==> src/rtl/bcd_scan_counter.sv <==
// bcd_scan_counter
//   DIGITS cascaded BCD decades counting up or down, with a time-multiplexed
//   common-anode 7-segment driver on a shared segment bus.
//
//   Ports:
//     clk      system clock, rising edge
//     rst_syn  asynchronous active-low reset
//     en       count enable
//     up_dn    1 = up, 0 = down
//     load_syn synchronous parallel load (wins over en)
//     Din      load value, digit 0 in [3:0]; digits > 9 load as 0
//     Q_out    current BCD count
//     carry    one-cycle pulse after the edge on which the whole chain wraps
//     seg      active-low segments {dp,g,f,e,d,c,b,a}, dp always off
//     an       active-low one-hot digit select

// One decade: holds a BCD digit and steps it when the ripple chain reaches it.
module bcd_digit (
  input  logic       clk,
  input  logic       rst_n,
  input  logic       load,
  input  logic [3:0] din,
  input  logic       step,
  input  logic       up_dn,
  output logic [3:0] q,
  output logic       term
);
  // term: this digit is at its wrap point, so a step here ripples onward
  assign term = up_dn ? (q == 4'd9) : (q == 4'd0);

  always_ff @(posedge clk or negedge rst_n) begin
    if (!rst_n)    q <= 4'd0;
    else if (load) q <= (din > 4'd9) ? 4'd0 : din;
    else if (step) begin
      if (up_dn) q <= (q == 4'd9) ? 4'd0 : q + 4'd1;
      else       q <= (q == 4'd0) ? 4'd9 : q - 4'd1;
    end
  end
endmodule

module bcd_scan_counter #(
  parameter int DIGITS   = 4,
  parameter int SCAN_DIV = 1000,
  parameter bit LZ_BLANK = 1'b1
) (
  input  logic                  clk,
  input  logic                  rst_syn,
  input  logic                  en,
  input  logic                  up_dn,
  input  logic                  load_syn,
  input  logic [4*DIGITS-1:0]   Din,
  output logic [4*DIGITS-1:0]   Q_out,
  output logic                  carry,
  output logic [7:0]            seg,
  output logic [DIGITS-1:0]     an
);
  localparam int IW = (DIGITS > 1) ? $clog2(DIGITS) : 1;
  localparam int PW = $clog2(SCAN_DIV);

  logic [DIGITS-1:0][3:0] q;
  logic [DIGITS-1:0][3:0] din_v;
  logic [DIGITS-1:0]      term;
  logic [DIGITS:0]        chain;   // chain[i]: digit i steps this edge
  logic [DIGITS:0]        zhi;     // zhi[i]: digits i..DIGITS-1 all zero
  logic [DIGITS-1:0]      blank;

  assign din_v    = Din;
  assign Q_out    = q;
  assign chain[0] = en;
  assign zhi[DIGITS] = 1'b1;

  genvar i;
  generate
    for (i = 0; i < DIGITS; i++) begin : g_dig
      bcd_digit u_dig (
        .clk   (clk),
        .rst_n (rst_syn),
        .load  (load_syn),
        .din   (din_v[i]),
        .step  (chain[i]),
        .up_dn (up_dn),
        .q     (q[i]),
        .term  (term[i])
      );
      assign chain[i+1] = chain[i] & term[i];
      assign zhi[i]     = zhi[i+1] & (q[i] == 4'd0);
      if (i == 0) begin : g_d0
        assign blank[i] = 1'b0;
      end else begin : g_dn
        assign blank[i] = LZ_BLANK & zhi[i];
      end
    end
  endgenerate

  // Chain wrap = every digit was at its terminal value and en reached past the top.
  always_ff @(posedge clk or negedge rst_syn) begin
    if (!rst_syn) carry <= 1'b0;
    else          carry <= ~load_syn & chain[DIGITS];
  end

  function automatic logic [7:0] seg_dec(input logic [3:0] d, input logic blk);
    logic [7:0] s;
    if (blk) s = 8'hFF;
    else begin
      case (d)
        4'd0: s = 8'hC0;
        4'd1: s = 8'hF9;
        4'd2: s = 8'hA4;
        4'd3: s = 8'hB0;
        4'd4: s = 8'h99;
        4'd5: s = 8'h92;
        4'd6: s = 8'h82;
        4'd7: s = 8'hF8;
        4'd8: s = 8'h80;
        4'd9: s = 8'h90;
        default: s = 8'hFF;
      endcase
    end
    return s;
  endfunction

  logic [PW-1:0] presc;
  logic [IW-1:0] idx;
  logic [3:0]    sel_d;
  logic          sel_b;

  // Mux the currently scanned digit by compare, avoiding an out-of-range index
  // when DIGITS is not a power of two.
  always_comb begin
    sel_d = 4'd0;
    sel_b = 1'b0;
    for (int k = 0; k < DIGITS; k++) begin
      if (idx == IW'(k)) begin
        sel_d = q[k];
        sel_b = blank[k];
      end
    end
  end

  // seg and an load on the same edge from the same index, so they never skew.
  always_ff @(posedge clk or negedge rst_syn) begin
    if (!rst_syn) begin
      presc <= '0;
      idx   <= '0;
      seg   <= 8'hFF;
      an    <= '1;
    end else begin
      seg <= seg_dec(sel_d, sel_b);
      an  <= ~(DIGITS'(1) << idx);
      if (presc == PW'(SCAN_DIV - 1)) begin
        presc <= '0;
        idx   <= (idx == IW'(DIGITS - 1)) ? '0 : idx + IW'(1);
      end else begin
        presc <= presc + PW'(1);
      end
    end
  end
endmodule

==> config.mk <==
export PLATFORM = asap7
export DESIGN_NAME = bcd_scan_counter
export DESIGN_NICKNAME = d
export VERILOG_FILES = /design/src/rtl/bcd_scan_counter.sv
export SDC_FILE = /design/constraint.sdc
export NUM_CORES = 1
export LEC_CHECK = 0
export BUFFER_PORTS_ARGS = -buffer_cell BUFx2_ASAP7_75t_R
export CELL_PAD_IN_SITES_DETAIL_PLACEMENT = 1
export CELL_PAD_IN_SITES_GLOBAL_PLACEMENT = 1
export CORE_MARGIN = 2
export CORE_UTILIZATION = 46
export CORNER = WC
export DETAILED_ROUTE_END_ITERATION = 8
export GPL_ROUTABILITY_DRIVEN = 0
export PLACE_DENSITY = 0.83
export SLEW_MARGIN = 40
export SYNTH_ARGS = -nofsm -noshare
export SYNTH_HDL_FRONTEND = slang
export SYNTH_SLANG_ARGS = --single-unit
==> constraint.sdc <==
# times in ps, capacitances in fF
create_clock -name clk -period 600 [get_ports clk]
set_input_delay 30 -clock clk [delete_from_list [all_inputs] [get_ports clk]]
set_output_delay 30 -clock clk [all_outputs]
set_load 1 [all_outputs]
# Word-level counts from Yosys, hierarchy flattened

Memory sizes are Yosys's and may differ from the RTL's.
Cells that the tools add are included.

Flip-flop bits (word level): 41
ROM bits: 112
Input port bits: 21
Logic and storage cells: 89
Memories kept: 1

$add $sub $neg: 10
$lt $le $gt $ge: 4
Equal/unequal tests: 8
Shift operators: 1
Multiplexer cells: 38
Bitwise operators: 9
Reduce and logical (&&, ||, !) cells: 9

Memory list:

| memory           | words | bits a word | rd ports | clocked after memory_dff | write ports | line | source |
|---|---|---|---|---|---|---|---|
| (name not given) | 16    | 7           | 1        | 0                        | 0           | 105  | `case (d)` |

Operators by type and width:

| operator              | number |
|---|---|
| $mux 4                | 28 |
| $add 4x1->4 const B   | 4 |
| $eq 4x4->1 const B    | 4 |
| $gt 4x4->1 const B    | 4 |
| $logic_not 4->1       | 4 |
| $sub 4x1->4 const B   | 4 |
| $add 10x1->10 const B | 1 |
| $eq 10x10->1 const B  | 1 |
| $mux 10               | 1 |
| $mux 8                | 1 |
| $reduce_bool 2->1     | 4 |
| $and 1x1->1           | 7 |
| $mux 1                | 7 |
| $eq 2x2->1 const B    | 2 |
| $not 4->4             | 1 |
| $shl 1x2->4 const A   | 1 |
| $add 2x1->2 const B   | 1 |
| $eq 2x1->1 const B    | 1 |
| $logic_not 2->1       | 1 |
| $mux 2                | 1 |
| $not 1->1             | 1 |

# Longest topological paths before layout

Gate-level depths: netlist (run 1).

Word-level depth: 7
Depth in mapped cells: 7

# Hierarchy

Synthesis (run 1) repeated with hierarchy kept, for this count alone.

Cells, all modules: 347
Area total of the unflattened synthesis: 44.236 sq um

By module, submodules not included:

| module                         | times used | cells each | area an instance (sq um) | seq. area each (sq um) |
|---|---|---|---|---|
| bcd_scan_counter               | 1          | 139        | 19.421                   | 9.098 |
| bcd_digit (g_dig[1].u_dig ...) | 3          | 53         | 6.357                    | 1.516 |
| bcd_digit (g_dig[0].u_dig)     | 1          | 49         | 5.745                    | 1.516 |

# Least setup slack after synthesis (run 1)

No wires, ideal clock.

Kind: register to register
From: register presc[0]
To: register presc[9]
Setup time: 33.3 ps
Arrival time: 402.3 ps
Required time: 566.7 ps
Setup slack: 164.4 ps
Cell stages (with the launch flop): 6
Clock period less this slack: 435.6 ps
Path through: DFFASRHQNx1 OR4x1 OR3x1 OR4x1 XOR2x2 AND2x4

Word-level cells in the longest chain between the ends: 2
Elaborated cells on any way between the ends: 3
Those cells by class: 1 x add/sub; 1 x eq/ne; 1 x mux

RTL lines:

| item                                          | line     | source |
|---|---|---|
| start, declared                               | 122      | `logic [PW-1:0] presc;` |
| start signal, assigned                        | 154      | `presc <= presc + PW'(1);` |
| $add 10x1->10 or $eq 10x10->1 (tied branches) | 154, 150 |  |
| $mux 10 *                                     | 150      | `if (presc == PW'(SCAN_DIV - 1)) begin` |

Mark *: on every way between the ends. The rest lies on a longest branch, timed or not.
A chain may end at the register's enable or synchronous reset.

# Final worst setup path (run 1)

From: register g_dig[1].u_dig.q[0]
To: register g_dig[3].u_dig.q[0]

Word-level cells in the longest chain between the ends: 5
Elaborated cells on any way between the ends: 6
Those cells by class: 1 x eq/ne; 1 x mux; 2 x bitwise; 2 x reduce/logical

RTL lines:

| item                                          | line | source |
|---|---|---|
| start, declared                               | 25   | `output logic [3:0] q,` |
| start signal, assigned                        | 33   | `else if (load) q <= (din > 4'd9) ? 4'd0 : din;` |
| start signal, assigned                        | 35   | `if (up_dn) q <= (q == 4'd9) ? 4'd0 : q + 4'd1;` |
| start signal, assigned                        | 36   | `else q <= (q == 4'd0) ? 4'd9 : q - 4'd1;` |
| $eq 4x4->1 or $logic_not 4->1 (tied branches) | 29   | `assign term = up_dn ? (q == 4'd9) : (q == 4'd0);` |
| $mux 1 *                                      | 29   |  |
| $and 1x1->1 * (2 in a row)                    | 85   | `assign chain[i+1] = chain[i] & term[i];` |
| $reduce_bool 2->1 (no line) *                 | n/a  |  |
| end signal, assigned                          | 33   |  |
| end signal, assigned                          | 35   |  |
| end signal, assigned                          | 36   |  |
| end, declared                                 | 25   |  |

Marked as above.

==> results.md, run 1 <==
- Hpwl dp: 831 µm
- DRC Markers: 0
- Area leader, netlist: DFFASRHQNx1
- RSZ-0062 raised after global routing: no
- Setup TNS: 0 ps
- CP endpoint kind: flip-flop
- CTS buffer count: 5
- Via density per instance: 6.91
- Die height: 14.1 µm
- M2 Wirelength: 371 µm
- Routed length per instance: 2.01 µm
- Synth area leaders: DFFASRHQNx1 32%, AO21x1 5.2%, AND2x2 4.1%
- CP max FO: 10
- Power Dens Cells: 3480 mW/mm²
- Fraction of registers with async set/reset: 100%
- DR WL M4: 104 µm
- Hold_buf cts: 7
- CTS clk-pin slew, worst paths: 56 ps
- Total power draw: 186 µW
- CTS tree: built
- Max-slew violations: 0
- Worst hold path class: in -> async
- Share of post-route cells with drive strength above 1: 39.8%
- Clock Skew: 9.86 ps
- NumNets Final: 462
- All-Layer GR Usage: 6.33%
- Vias in the first global route: 3,414
- Max clock buf depth: 2
- R2R Path End: g_dig[3].u_dig.q[0]
- WP data required: 655 ps
- Worst-path cell chain: INVx3 -> OR3x1 -> AOI211x1 -> AND5x1 -> AO221x2
- Max Freq: 2.13 GHz
- Status: completed
- R2r startpoint: g_dig[1].u_dig.q[0]
- Total clock sinks: 40
- Least-Margin Pin Slew: 181 ps
- Largest net degree at the start of global routing: 29
- Post-synth top cells: 40 x DFFASRHQNx1, 30 x INVx1, 28 x AO21x1
- R2R cell count: 5
- Most frequent cell after synthesis: DFFASRHQNx1
- Ys flop type: DFFASRHQNx1
- Yosys warns: 1
- Leakage: 0.530 µW
- CP startpoint: g_dig[1].u_dig.q[0]
- Latest clock arrival within the worst-skew pair: 82 ps
- Chip width: 14.1 µm
- First-pass GRT wire length: 1650 µm
- Setup crit start kind: flip-flop
- Netlist cell types: 44
- Setup CP Type: reg -> reg
- Die ar.: 198 µm²
- Fin crit share: 78.2%
- Placed Area: 52.2 µm²
- Area delta synth->final: 14.5%
- Post-Route WL: 1030 µm
- Max-Slew Margin vs Limit: 43.5%
- Post-CTS setup buffer count: 0
- Post-synth top area share: 32.5%
- CP max-delay cell: DFFASRHQNx1
- Ant. Diodes: 0
- Final setup viols: 0
- # port buffers: 48
- Critical path's largest stage delay: 156 ps
- Initial cell density of the core: 48.1%
- Critical Path Sink: g_dig[3].u_dig.q[0]
- Synth Area per Inst: 0.132 µm²
- Initial drt markers: 131
- M3 wire len: 531 µm
- DR pass1 iterations: 3
- Routed Antenna Nets: 0
- Max-cap viol count: 0
- Via Count: 3,554
- Final instance area: 53.5 µm²
- Critical path arrival: 524 ps
- Root Buffer: BUFx2
- Synthesized area: 46.7 µm²
- Post-synthesis sequential area ratio: 32.5%
- Std cell rows: 36
- FF+latch count, synth: 40
- H-tree depth: 2
- Core Area: 97.1 µm²
- Synth Instances: 355
- Post-CTS Resized: 0
- Total congestion overflow: 0
- Post-layout min period: 469 ps
- Worst VDD drop: 1.39 mV
- Reg2reg setup slack: 131 ps
- Top-Level Pins: 50
- Final hold violations: 0
## layout make-up
| class | instances | area [µm²] |
|---|---|---|
| Inverter | 41 | 2.06 |
| Timing Repair Buffer | 68 | 5.15 |
| Tap cell | 72 | 2.10 |
| Sequential cell | 40 | 15.2 |
| Tie cell | 41 | 1.79 |
| Clock buffer | 7 | 0.642 |
| Fill cell | 725 | 43.6 |
| Multi-Input combinational cell | 244 | 26.5 |
| Clock inverter | 1 | 0.0729 |
## power by group
| part | leakage (µW) | internal, µW | switching [µW] | total (µW) |
|---|---|---|---|---|
| Sequential | 0.0919 | 56.8 | 12.2 | 69.1 |
| Combinational | 0.428 | 43.5 | 38.6 | 82.6 |
| Clock | 0.0110 | 14.0 | 20.5 | 34.5 |
| Total | 0.530 | 114 | 71.2 | 186 |
## worst min-delay path by stage
stage / slack (ps) / end / start / cells after the start
finish: 2 / seg[1] / rst_syn / 4
global route: 0.3 / seg[1] / rst_syn / 4
CTS: 1 / g_dig[2].u_dig.q[2] / Din[10] / 3
detailed placement: 41 / seg[2] / rst_syn / 1
global placement: 76 / g_dig[2].u_dig.q[0] / rst_syn / 1
floorplan: -13 / an[0] / rst_syn / 0
## cell usage in the layout, fill, tap and decap left out, drive strengths merged, types with 8 or more instances in the layout
| cell | instances |
|---|---|
| NAND2 | 22 |
| BUF | 75 |
| AND2 | 23 |
| OA21 | 16 |
| TIEHI | 41 |
| OR3 | 13 |
| AND3 | 22 |
| AO21 | 29 |
| OR4 | 8 |
| NOR2 | 19 |
| XNOR2 | 11 |
| INV | 42 |
| OA211 | 13 |
| DFFASRHQN | 40 |
| AOI21 | 9 |
## through the flow
step	utilization (%)	hold WS, ps	std cells	setup slack [ps]
2_1_floorplan	-	-12.8	395	164
3_3_place_gp	53.2	75.5	493	148
3_5_place_dp	53.8	41.3	498	140
4_1_cts	55.0	1.19	513	134
5_1_grt	55.1	0.289	514	120
6_report	55.1	2.32	514	131
## flip-flops by register name (all words and copies together), names as in the netlist
signal	count
seg	7
carry	1
an	4
presc	10
g_dig.u_dig.q	16
idx	2
## kinds of logic (layout without fill, tap and decap cells)
family,Yosys count,in the layout,share of synthesized area (%)
and+or+nand+nor,127,127,24.9
other,1,41,0.0936
DFF,40,40,32.5
buffers and inverters,70,117,10.6
xor gates and xnor gates,14,14,4.81
AOI/OAI and AO/OA,102,102,26.8
adders and majority gates,1,1,0.281
## per-layer routing
| metal | GRT usage [%] | vias up | share of wire, % |
|---|---|---|---|
| M1 | - | 1366 | - |
| M2 | 13.3 | 1964 | 36 |
| M3 | 13.6 | 197 | 51 |
| M4 | 2.42 | 27 | 10 |
| M5 | 1.33 | 0 | 2.7 |
| M6 | 0 | 0 | 0 |
| M7 | 0 | - | 0 |
## critical path, delay by kind of cell, from the launching register on
family	cells	cell delay, ps
flops	1	156
compound gates	2	114
simple gates	2	138
buf+inv	1	35
Power figures use the tool's default switching activity.
==> run 2, diff against run 1 <==
Settings changed: ABC_AREA set to 1, PLACE_DENSITY 0.83 to 0.84.
Clock period 600 ps to 460 ps, I/O delays scaled along.
==> results.md, run 2 <==
- Status: completed
- Post-Route WL: 981 µm (-5.1%)
- Ys flop type: DFFASRHQNx1
- Total power draw: 238 µW (+28%)
- Seq pwr share: 33.9% (-3.2 points)
- Reg2reg setup slack: 29 ps (-102 ps)
- Worst VDD drop: 1.72 mV (+23%)
- Post-synth top cells: 49 x INVx1, 47 x NAND2x1, 40 x DFFASRHQNx1
- NumNets Final: 496 (+7.4%)
- CTS tree: built
- Worst Hold Path EP: g_dig[3].u_dig.q[2]
- Clock Power Share: 19.3% (+0.8 points)
- Power Dens Cells: 4430 mW/mm² (+27%)
- Post-synth top area share: 34.5% (+2.0 points)
- # fillers: 727 (+0.28%)
- M2 Wirelength: 349 µm (-5.9%)
- Final setup viols: 0 (unchanged)
- Critical path arrival: 479 ps (-45 ps)
- RSZ-0062 raised after global routing: no
- All-Layer GR Usage: 6.37% (+0.046 points)
- Root Buffer: BUFx2
- Worst hold path class: in -> reg
- Switching share of power: 40.7% (+2.4 points)
- Clock Skew: 9.88 ps (+0.0170 ps)
- Fin crit share: 93.7% (+16 points)
- Hpwl dp: 795 µm (-4.3%)
- Commonest non-fill, non-tap cell in the layout: BUFx2
- Core Area: 91.9 µm² (-5.4%)
- Area leader, netlist: DFFASRHQNx1
- Max-slew violations: 0 (unchanged)
- H-tree depth: 2 (unchanged)
- Placed Area: 51.5 µm² (-1.4%)
- First-pass GRT wire length: 1620 µm (-1.9%)
- Post-layout min period: 431 ps (-38.0 ps)
- Int Pwr: 141 µW (+23%)
- Synth area leaders: DFFASRHQNx1 34%, NAND2x1 9.3%, OAI21x1 8.5%
- Max clock buf depth: 2 (unchanged)
- Yosys warns: 1 (unchanged)
- Max FFs per register: 16 (unchanged)
- Max-cap viol count: 0 (unchanged)
- R2R cell count: 9 (+4)
- Vias in the first global route: 3,317 (-2.8%)
- WP data required: 508 ps (-147 ps)
- Area delta synth->final: 22.4%
- Leakage: 0.529 µW (-0.34%)
- CP max FO: 7 (-3)
- Via density per instance: 6.08 (-12%)
- FF+latch count, synth: 40 (unchanged)
- Initial cell density of the core: 47.9% (-0.22 points)
- Final hold violations: 0 (unchanged)
- Share of post-route cells with drive strength above 1: 33.6% (-6.2 points)
- CP endpoint kind: flip-flop
- R2R Path End: seg[2]
- Netlist cell types: 31 (-30%)
- Initial drt markers: 40 (-69%)
- M3 wire len: 513 µm (-3.4%)
- DR WL M4: 95 µm (-8.7%)
- # port buffers: 48 (unchanged)
- Post-synthesis sequential area ratio: 34.5% (+2.0 points)
- Ant. Diodes: 0 (unchanged)
- Synth Area per Inst: 0.125 µm² (-5.3%)
- Setup crit start kind: flip-flop
- Synth Instances: 353 (-0.56%)
- Top-Level Pins: 50 (unchanged)
- DP Worst Slack: 18.0 ps (-122 ps)
- Die ar.: 190 µm² (-4.2%)
- DRC Markers: 0 (unchanged)
- DR pass1 iterations: 4 (+1)
- Die height: 13.8 µm (-2.1%)
- Total congestion overflow: 0 (unchanged)
- Most frequent cell after synthesis: INVx1
- Chip width: 13.8 µm (-2.1%)
- Final instance area: 53.9 µm² (+0.65%)
- Switch Pwr: 96.9 µW (+36%)
- Synthesized area: 44.0 µm² (-5.8%)
- Routed length per instance: 1.80 µm (-11%)
- Total clock sinks: 40 (unchanged)
- Min-Delay Path Depth: 6
- Fraction of registers with async set/reset: 100% (unchanged)
- Inst Count DP: 516 (+3.6%)
- Latest clock arrival within the worst-skew pair: 82 ps (about the same)
- Setup CP Type: reg -> reg
- CTS clk-pin slew, worst paths: 63 ps (+7 ps)
- R2r startpoint: idx[0]
- Non-Filler Instances: 546 (+6.2%)
- Setup TNS: 0 ps (unchanged)
- Commonest cells after routing, fill and taps aside: 82 x BUFx2, 49 x INVx1, 47 x NAND2x1
- Top reg by flops: g_dig.u_dig.q
- Std cell rows: 35 (-2.8%)
- Via Count: 3,321 (-6.6%)
- Combinational power share: 46.8% (+2.4 points)
- Biggest regs: g_dig.u_dig.q: 16 flops, presc: 10 flops, seg: 7 flops
- Largest net degree at the start of global routing: 26 (-10%)
- Max Freq: 2.32 GHz (+8.8%)
- Least-Margin Pin Slew: 172 ps (-8.48 ps)
- Crit path setup slack, layout: 29.1 ps (-102 ps)
- Hold path startpoint: Din[14]
- Max-Slew Margin vs Limit: 46.1% (+2.7 points)
- Routed Antenna Nets: 0 (unchanged)
- CTS buffer count: 5 (unchanged)
==> run 2: cell count changes in the layout (fill, tap and decap cells not counted), sizes merged, moves of 14 or more <==
cell   before  now
AOI21       9   23
BUF        75   89
INV        42   63
NAND2      22   53
NOR2       19   36
OAI21       5   32
==> run 2: final cells by class <==
type / instances / area, µm² / share of cell area (%)
tie: 41 / 1.79 / 3.33
multi-input combinational: 243 / 25.0 / 46.5
clock inverter: 2 / 0.160 / 0.298
inverter: 61 / 2.96 / 5.50
tap: 70 / 2.04 / 3.79
clock buffer: 6 / 0.569 / 1.06
timing repair buffer: 83 / 6.14 / 11.4
sequential: 40 / 15.2 / 28.2
==> run 2: power groups by stage <==
stage	clock network [µW]	logic (µW)	registers (µW)
CTS	47.1	110	81.9
global route	49.3	119	81.4
floorplan	0	79.8	84.3
detailed placement	0	108	83.9
finish	46.1	112	80.7
global placement	0	106	83.5
==> run 2: timing repair <==
action	in CTS	in global routing
hold endpoints to repair	36	0
resized for setup	0	1
setup endpoints to repair	0	9
hold buffers	19	0
setup buffers	0	3
==> run 2: routing by layer <==
layer,up-vias,global-route usage [%],part of all wire (%)
M1,1322,-,-
M2,1835,12.8,36
M4,25,2.36,9.7
M5,0,1.53,2.3
M7,-,0,0
M3,139,14.0,52
M6,0,0,0
==> run 2: cell families after synthesis <==
kind of cell	share of synthesized area, %
buf+inv	8.52
other cells	0.0994
compound gates	23.5
simple gates	28.6
xor+xnor	4.74
flops	34.5
==> run 2: stage by stage <==
| stage | utilization (%) | hold slack [ps] |
|---|---|---|
| 2_1_floorplan | - | -19.8 |
| 3_3_place_gp | 56.0 | 69.5 |
| 3_5_place_dp | 56.0 | 50.2 |
| 4_1_cts | 58.3 | 0.264 |
| 5_1_grt | 58.6 | 0.616 |
| 6_report | 58.6 | 4.65 |
==> run 2: how the worst max path moves through the flow <==
stage,from,to,depth (start not counted)
2_1_floorplan,idx[1],seg[2],9
3_3_place_gp,g_dig[0].u_dig.q[2],g_dig[2].u_dig.q[0],8
3_5_place_dp,g_dig[1].u_dig.q[2],g_dig[2].u_dig.q[0],7
4_1_cts,g_dig[1].u_dig.q[2],g_dig[2].u_dig.q[0],7
5_1_grt,g_dig[1].u_dig.q[3],g_dig[2].u_dig.q[1],7
6_report,idx[0],seg[2],9
==> run 2: worst max-delay path: stages, from the launching register on <==
cell	delay (ps)
DFFASRHQNx1	99
BUFx3	51
NOR2x2	39
NAND2x1	18
AND2x2	37
NAND2x2	26
INVx4	23
NAND2x2	23
AOI21x1	44
NAND2x1	36
==> run 3, diff against run 2 <==
Settings changed: CORE_ASPECT_RATIO set to 0.7.
==> results.md, run 3 (synthesized netlist as in run 2, its figures left out) <==
- CTS clk-pin slew, worst paths: 40 ps (-23 ps)
- Root Buffer: BUFx4
- Commonest non-fill, non-tap cell in the layout: BUFx2
- WP data required: 517 ps (+9 ps)
- H-tree depth: 2 (unchanged)
- Hpwl dp: 792 µm (-0.35%)
- RSZ-0062 raised after global routing: no
- Routed length per instance: 1.86 µm (+3.3%)
- CP max FO: 6 (-1)
- Worst-path cell chain: INVx5 -> NOR2x2 -> NAND2x1 -> AND2x2 -> NAND2x2 -> INVx4 -> NAND2x2 -> AOI21x1 -> NAND2x1
- Die ar.: 191 µm² (+0.66%)
- Least-Margin Pin Slew: 166 ps (-5.95 ps)
- Top-Level Pins: 50 (unchanged)
- Vias in the first global route: 3,230 (-2.6%)
- Seq pwr share: 33.1% (-0.8 points)
- # port buffers: 48 (unchanged)
- Via Count: 3,332 (+0.33%)
- Reg2reg setup slack: 19 ps (-10 ps)
- Clock Skew: 6.15 ps (-3.73 ps)
- Final hold violations: 0 (unchanged)
- Share of post-route cells with drive strength above 1: 33.3% (-0.28 points)
- Post-layout min period: 441 ps (+10.2 ps)
- M2 Wirelength: 413 µm (+18%)
- Post-CTS setup buffer count: 0 (unchanged)
- CTS tree: built
- Routed Antenna Nets: 0 (unchanged)
- DRC Markers: 0 (unchanged)
- Switch Pwr: 97.9 µW (+1.0%)
- Top reg by flops: g_dig.u_dig.q
- Max-slew violations: 0 (unchanged)
- Min-Delay Path Depth: 5 (-1)
- Biggest regs: g_dig.u_dig.q: 16 flops, presc: 10 flops, seg: 7 flops
- Critical path arrival: 498 ps (+19 ps)
- Crit path depth: 9 (unchanged)
- Ant. Diodes: 0 (unchanged)
- Max-Slew Margin vs Limit: 48.0% (+1.9 points)
- CP bufs+invs: 2 (unchanged)
- Die height: 12.2 µm (-12%)
- CP max-delay cell: DFFASRHQNx1
- Setup TNS: 0 ps (unchanged)
- Post-Route WL: 987 µm (+0.61%)
- Critical path's top delay family: simple AND/OR/NAND/NOR gates
- Via density per instance: 6.26 (+3.0%)
- Fin crit share: 95.9% (+2.2 points)
- Chip width: 15.7 µm (+14%)
- Latest clock arrival within the worst-skew pair: 84 ps (+2 ps)
- Final setup viols: 0 (unchanged)
- DR pass1 iterations: 2 (-2)
- Commonest cells after routing, fill and taps aside: 77 x BUFx2, 49 x INVx1, 47 x NAND2x1
- Max Freq: 2.27 GHz (-2.3%)
- NumNets Final: 494 (-0.40%)
- Layout Utilization: 58.9% (+0.31 points)
- R2r startpoint: idx[1]
- Worst hold path class: in -> reg
- Status: completed
- Max-cap viol count: 0 (unchanged)
- Core Area: 90.9 µm² (-1.0%)
- CTS buffer count: 5 (unchanged)
- Setup CP Type: reg -> reg
- Clock Power Share: 21.4% (+2.1 points)
- DR WL M4: 85 µm (-11%)
- R2R cell count: 9 (unchanged)
- CP startpoint: idx[1]
- Setup crit start kind: flip-flop
- Power Dens Cells: 4560 mW/mm² (+3.1%)
- First-pass GRT wire length: 1610 µm (-0.62%)
- Initial drt markers: 41 (+2.5%)
- Worst VDD drop: 1.34 mV (-22%)
- Leakage: 0.531 µW (+0.43%)
- Max FFs per register: 16 (unchanged)
- Switching share of power: 40.0% (-0.62 points)
- M3 wire len: 459 µm (-11%)
- Max clock buf depth: 2 (unchanged)
- All-Layer GR Usage: 6.44% (+0.068 points)
- Initial cell density of the core: 48.4% (+0.50 points)
- CP endpoint kind: flip-flop
- Hold path startpoint: Din[10]
- Largest net degree at the start of global routing: 25 (-3.8%)
- Int Pwr: 146 µW (+3.7%)
- Critical path's largest stage delay: 146 ps (+48 ps)
- Std cell rows: 29 (-17%)
- Area delta synth->final: 21.8%
- Total clock sinks: 40 (unchanged)
- Combinational power share: 45.5% (-1.3 points)
- Total congestion overflow: 0 (unchanged)
## run 3: metal layers
layer	up-vias	share of wire (%)	global-route usage (%)
M1	1318	-	-
M2	1854	42	14.9
M3	134	47	12.4
M4	26	8.6	2.44
M5	0	2.8	1.56
M6	0	0	0
M7	-	0	0
## run 3: final cells by class
type                    count  area, µm²
multi-input cells         243       25.0
clock buffers               6      0.685
well taps                  58       1.69
flip-flops and latches     40       15.2
clock inverters             2      0.175
fillers                   736       37.3
repair buffers             81       6.08
tie cells                  41       1.79
inverters                  61       2.96
## run 3: what timing repair did
item                                   in CTS  in global routing
endpoints found under the hold margin      33                  0
hold buffers                               15                  0
resized for setup                           0                  0
## run 3: through the flow
step	setup slack (ps)	area, µm²	cells	total power (µW)	hold WS [ps]
after CTS	15.3	53.3	530	247	0.895
after detailed placement	15.1	51.3	507	193	53.8
after global placement	26.0	51.3	507	191	71.2
after global routing	0.0435	53.6	532	256	1.43
final	18.8	53.6	532	245	2.32
after floorplan	32.8	45.7	393	164	-19.8
## run 3: power by group through the flow
stage / clock, µW / sequential (µW) / combinational, µW
6_report: 52.3 / 81.0 / 111
5_1_grt: 56.2 / 81.7 / 119
4_1_cts: 53.5 / 81.1 / 112
3_5_place_dp: 0 / 83.0 / 110
3_3_place_gp: 0 / 82.8 / 108
2_1_floorplan: 0 / 84.3 / 79.8
## run 3: path summary, 6_finish.rpt
path	to
min reg2reg	presc[0]
max in group asynchronous	an[2]
max	seg[2]
min	g_dig[2].u_dig.q[3]
max reg2reg	seg[2]
min in group asynchronous	presc[4]
## run 3: worst min-delay path: stages
cell and delay (ps):
BUFx2 21, INVx1 12, AND4x1 25, OAI21x1 19
OAI21x1 13
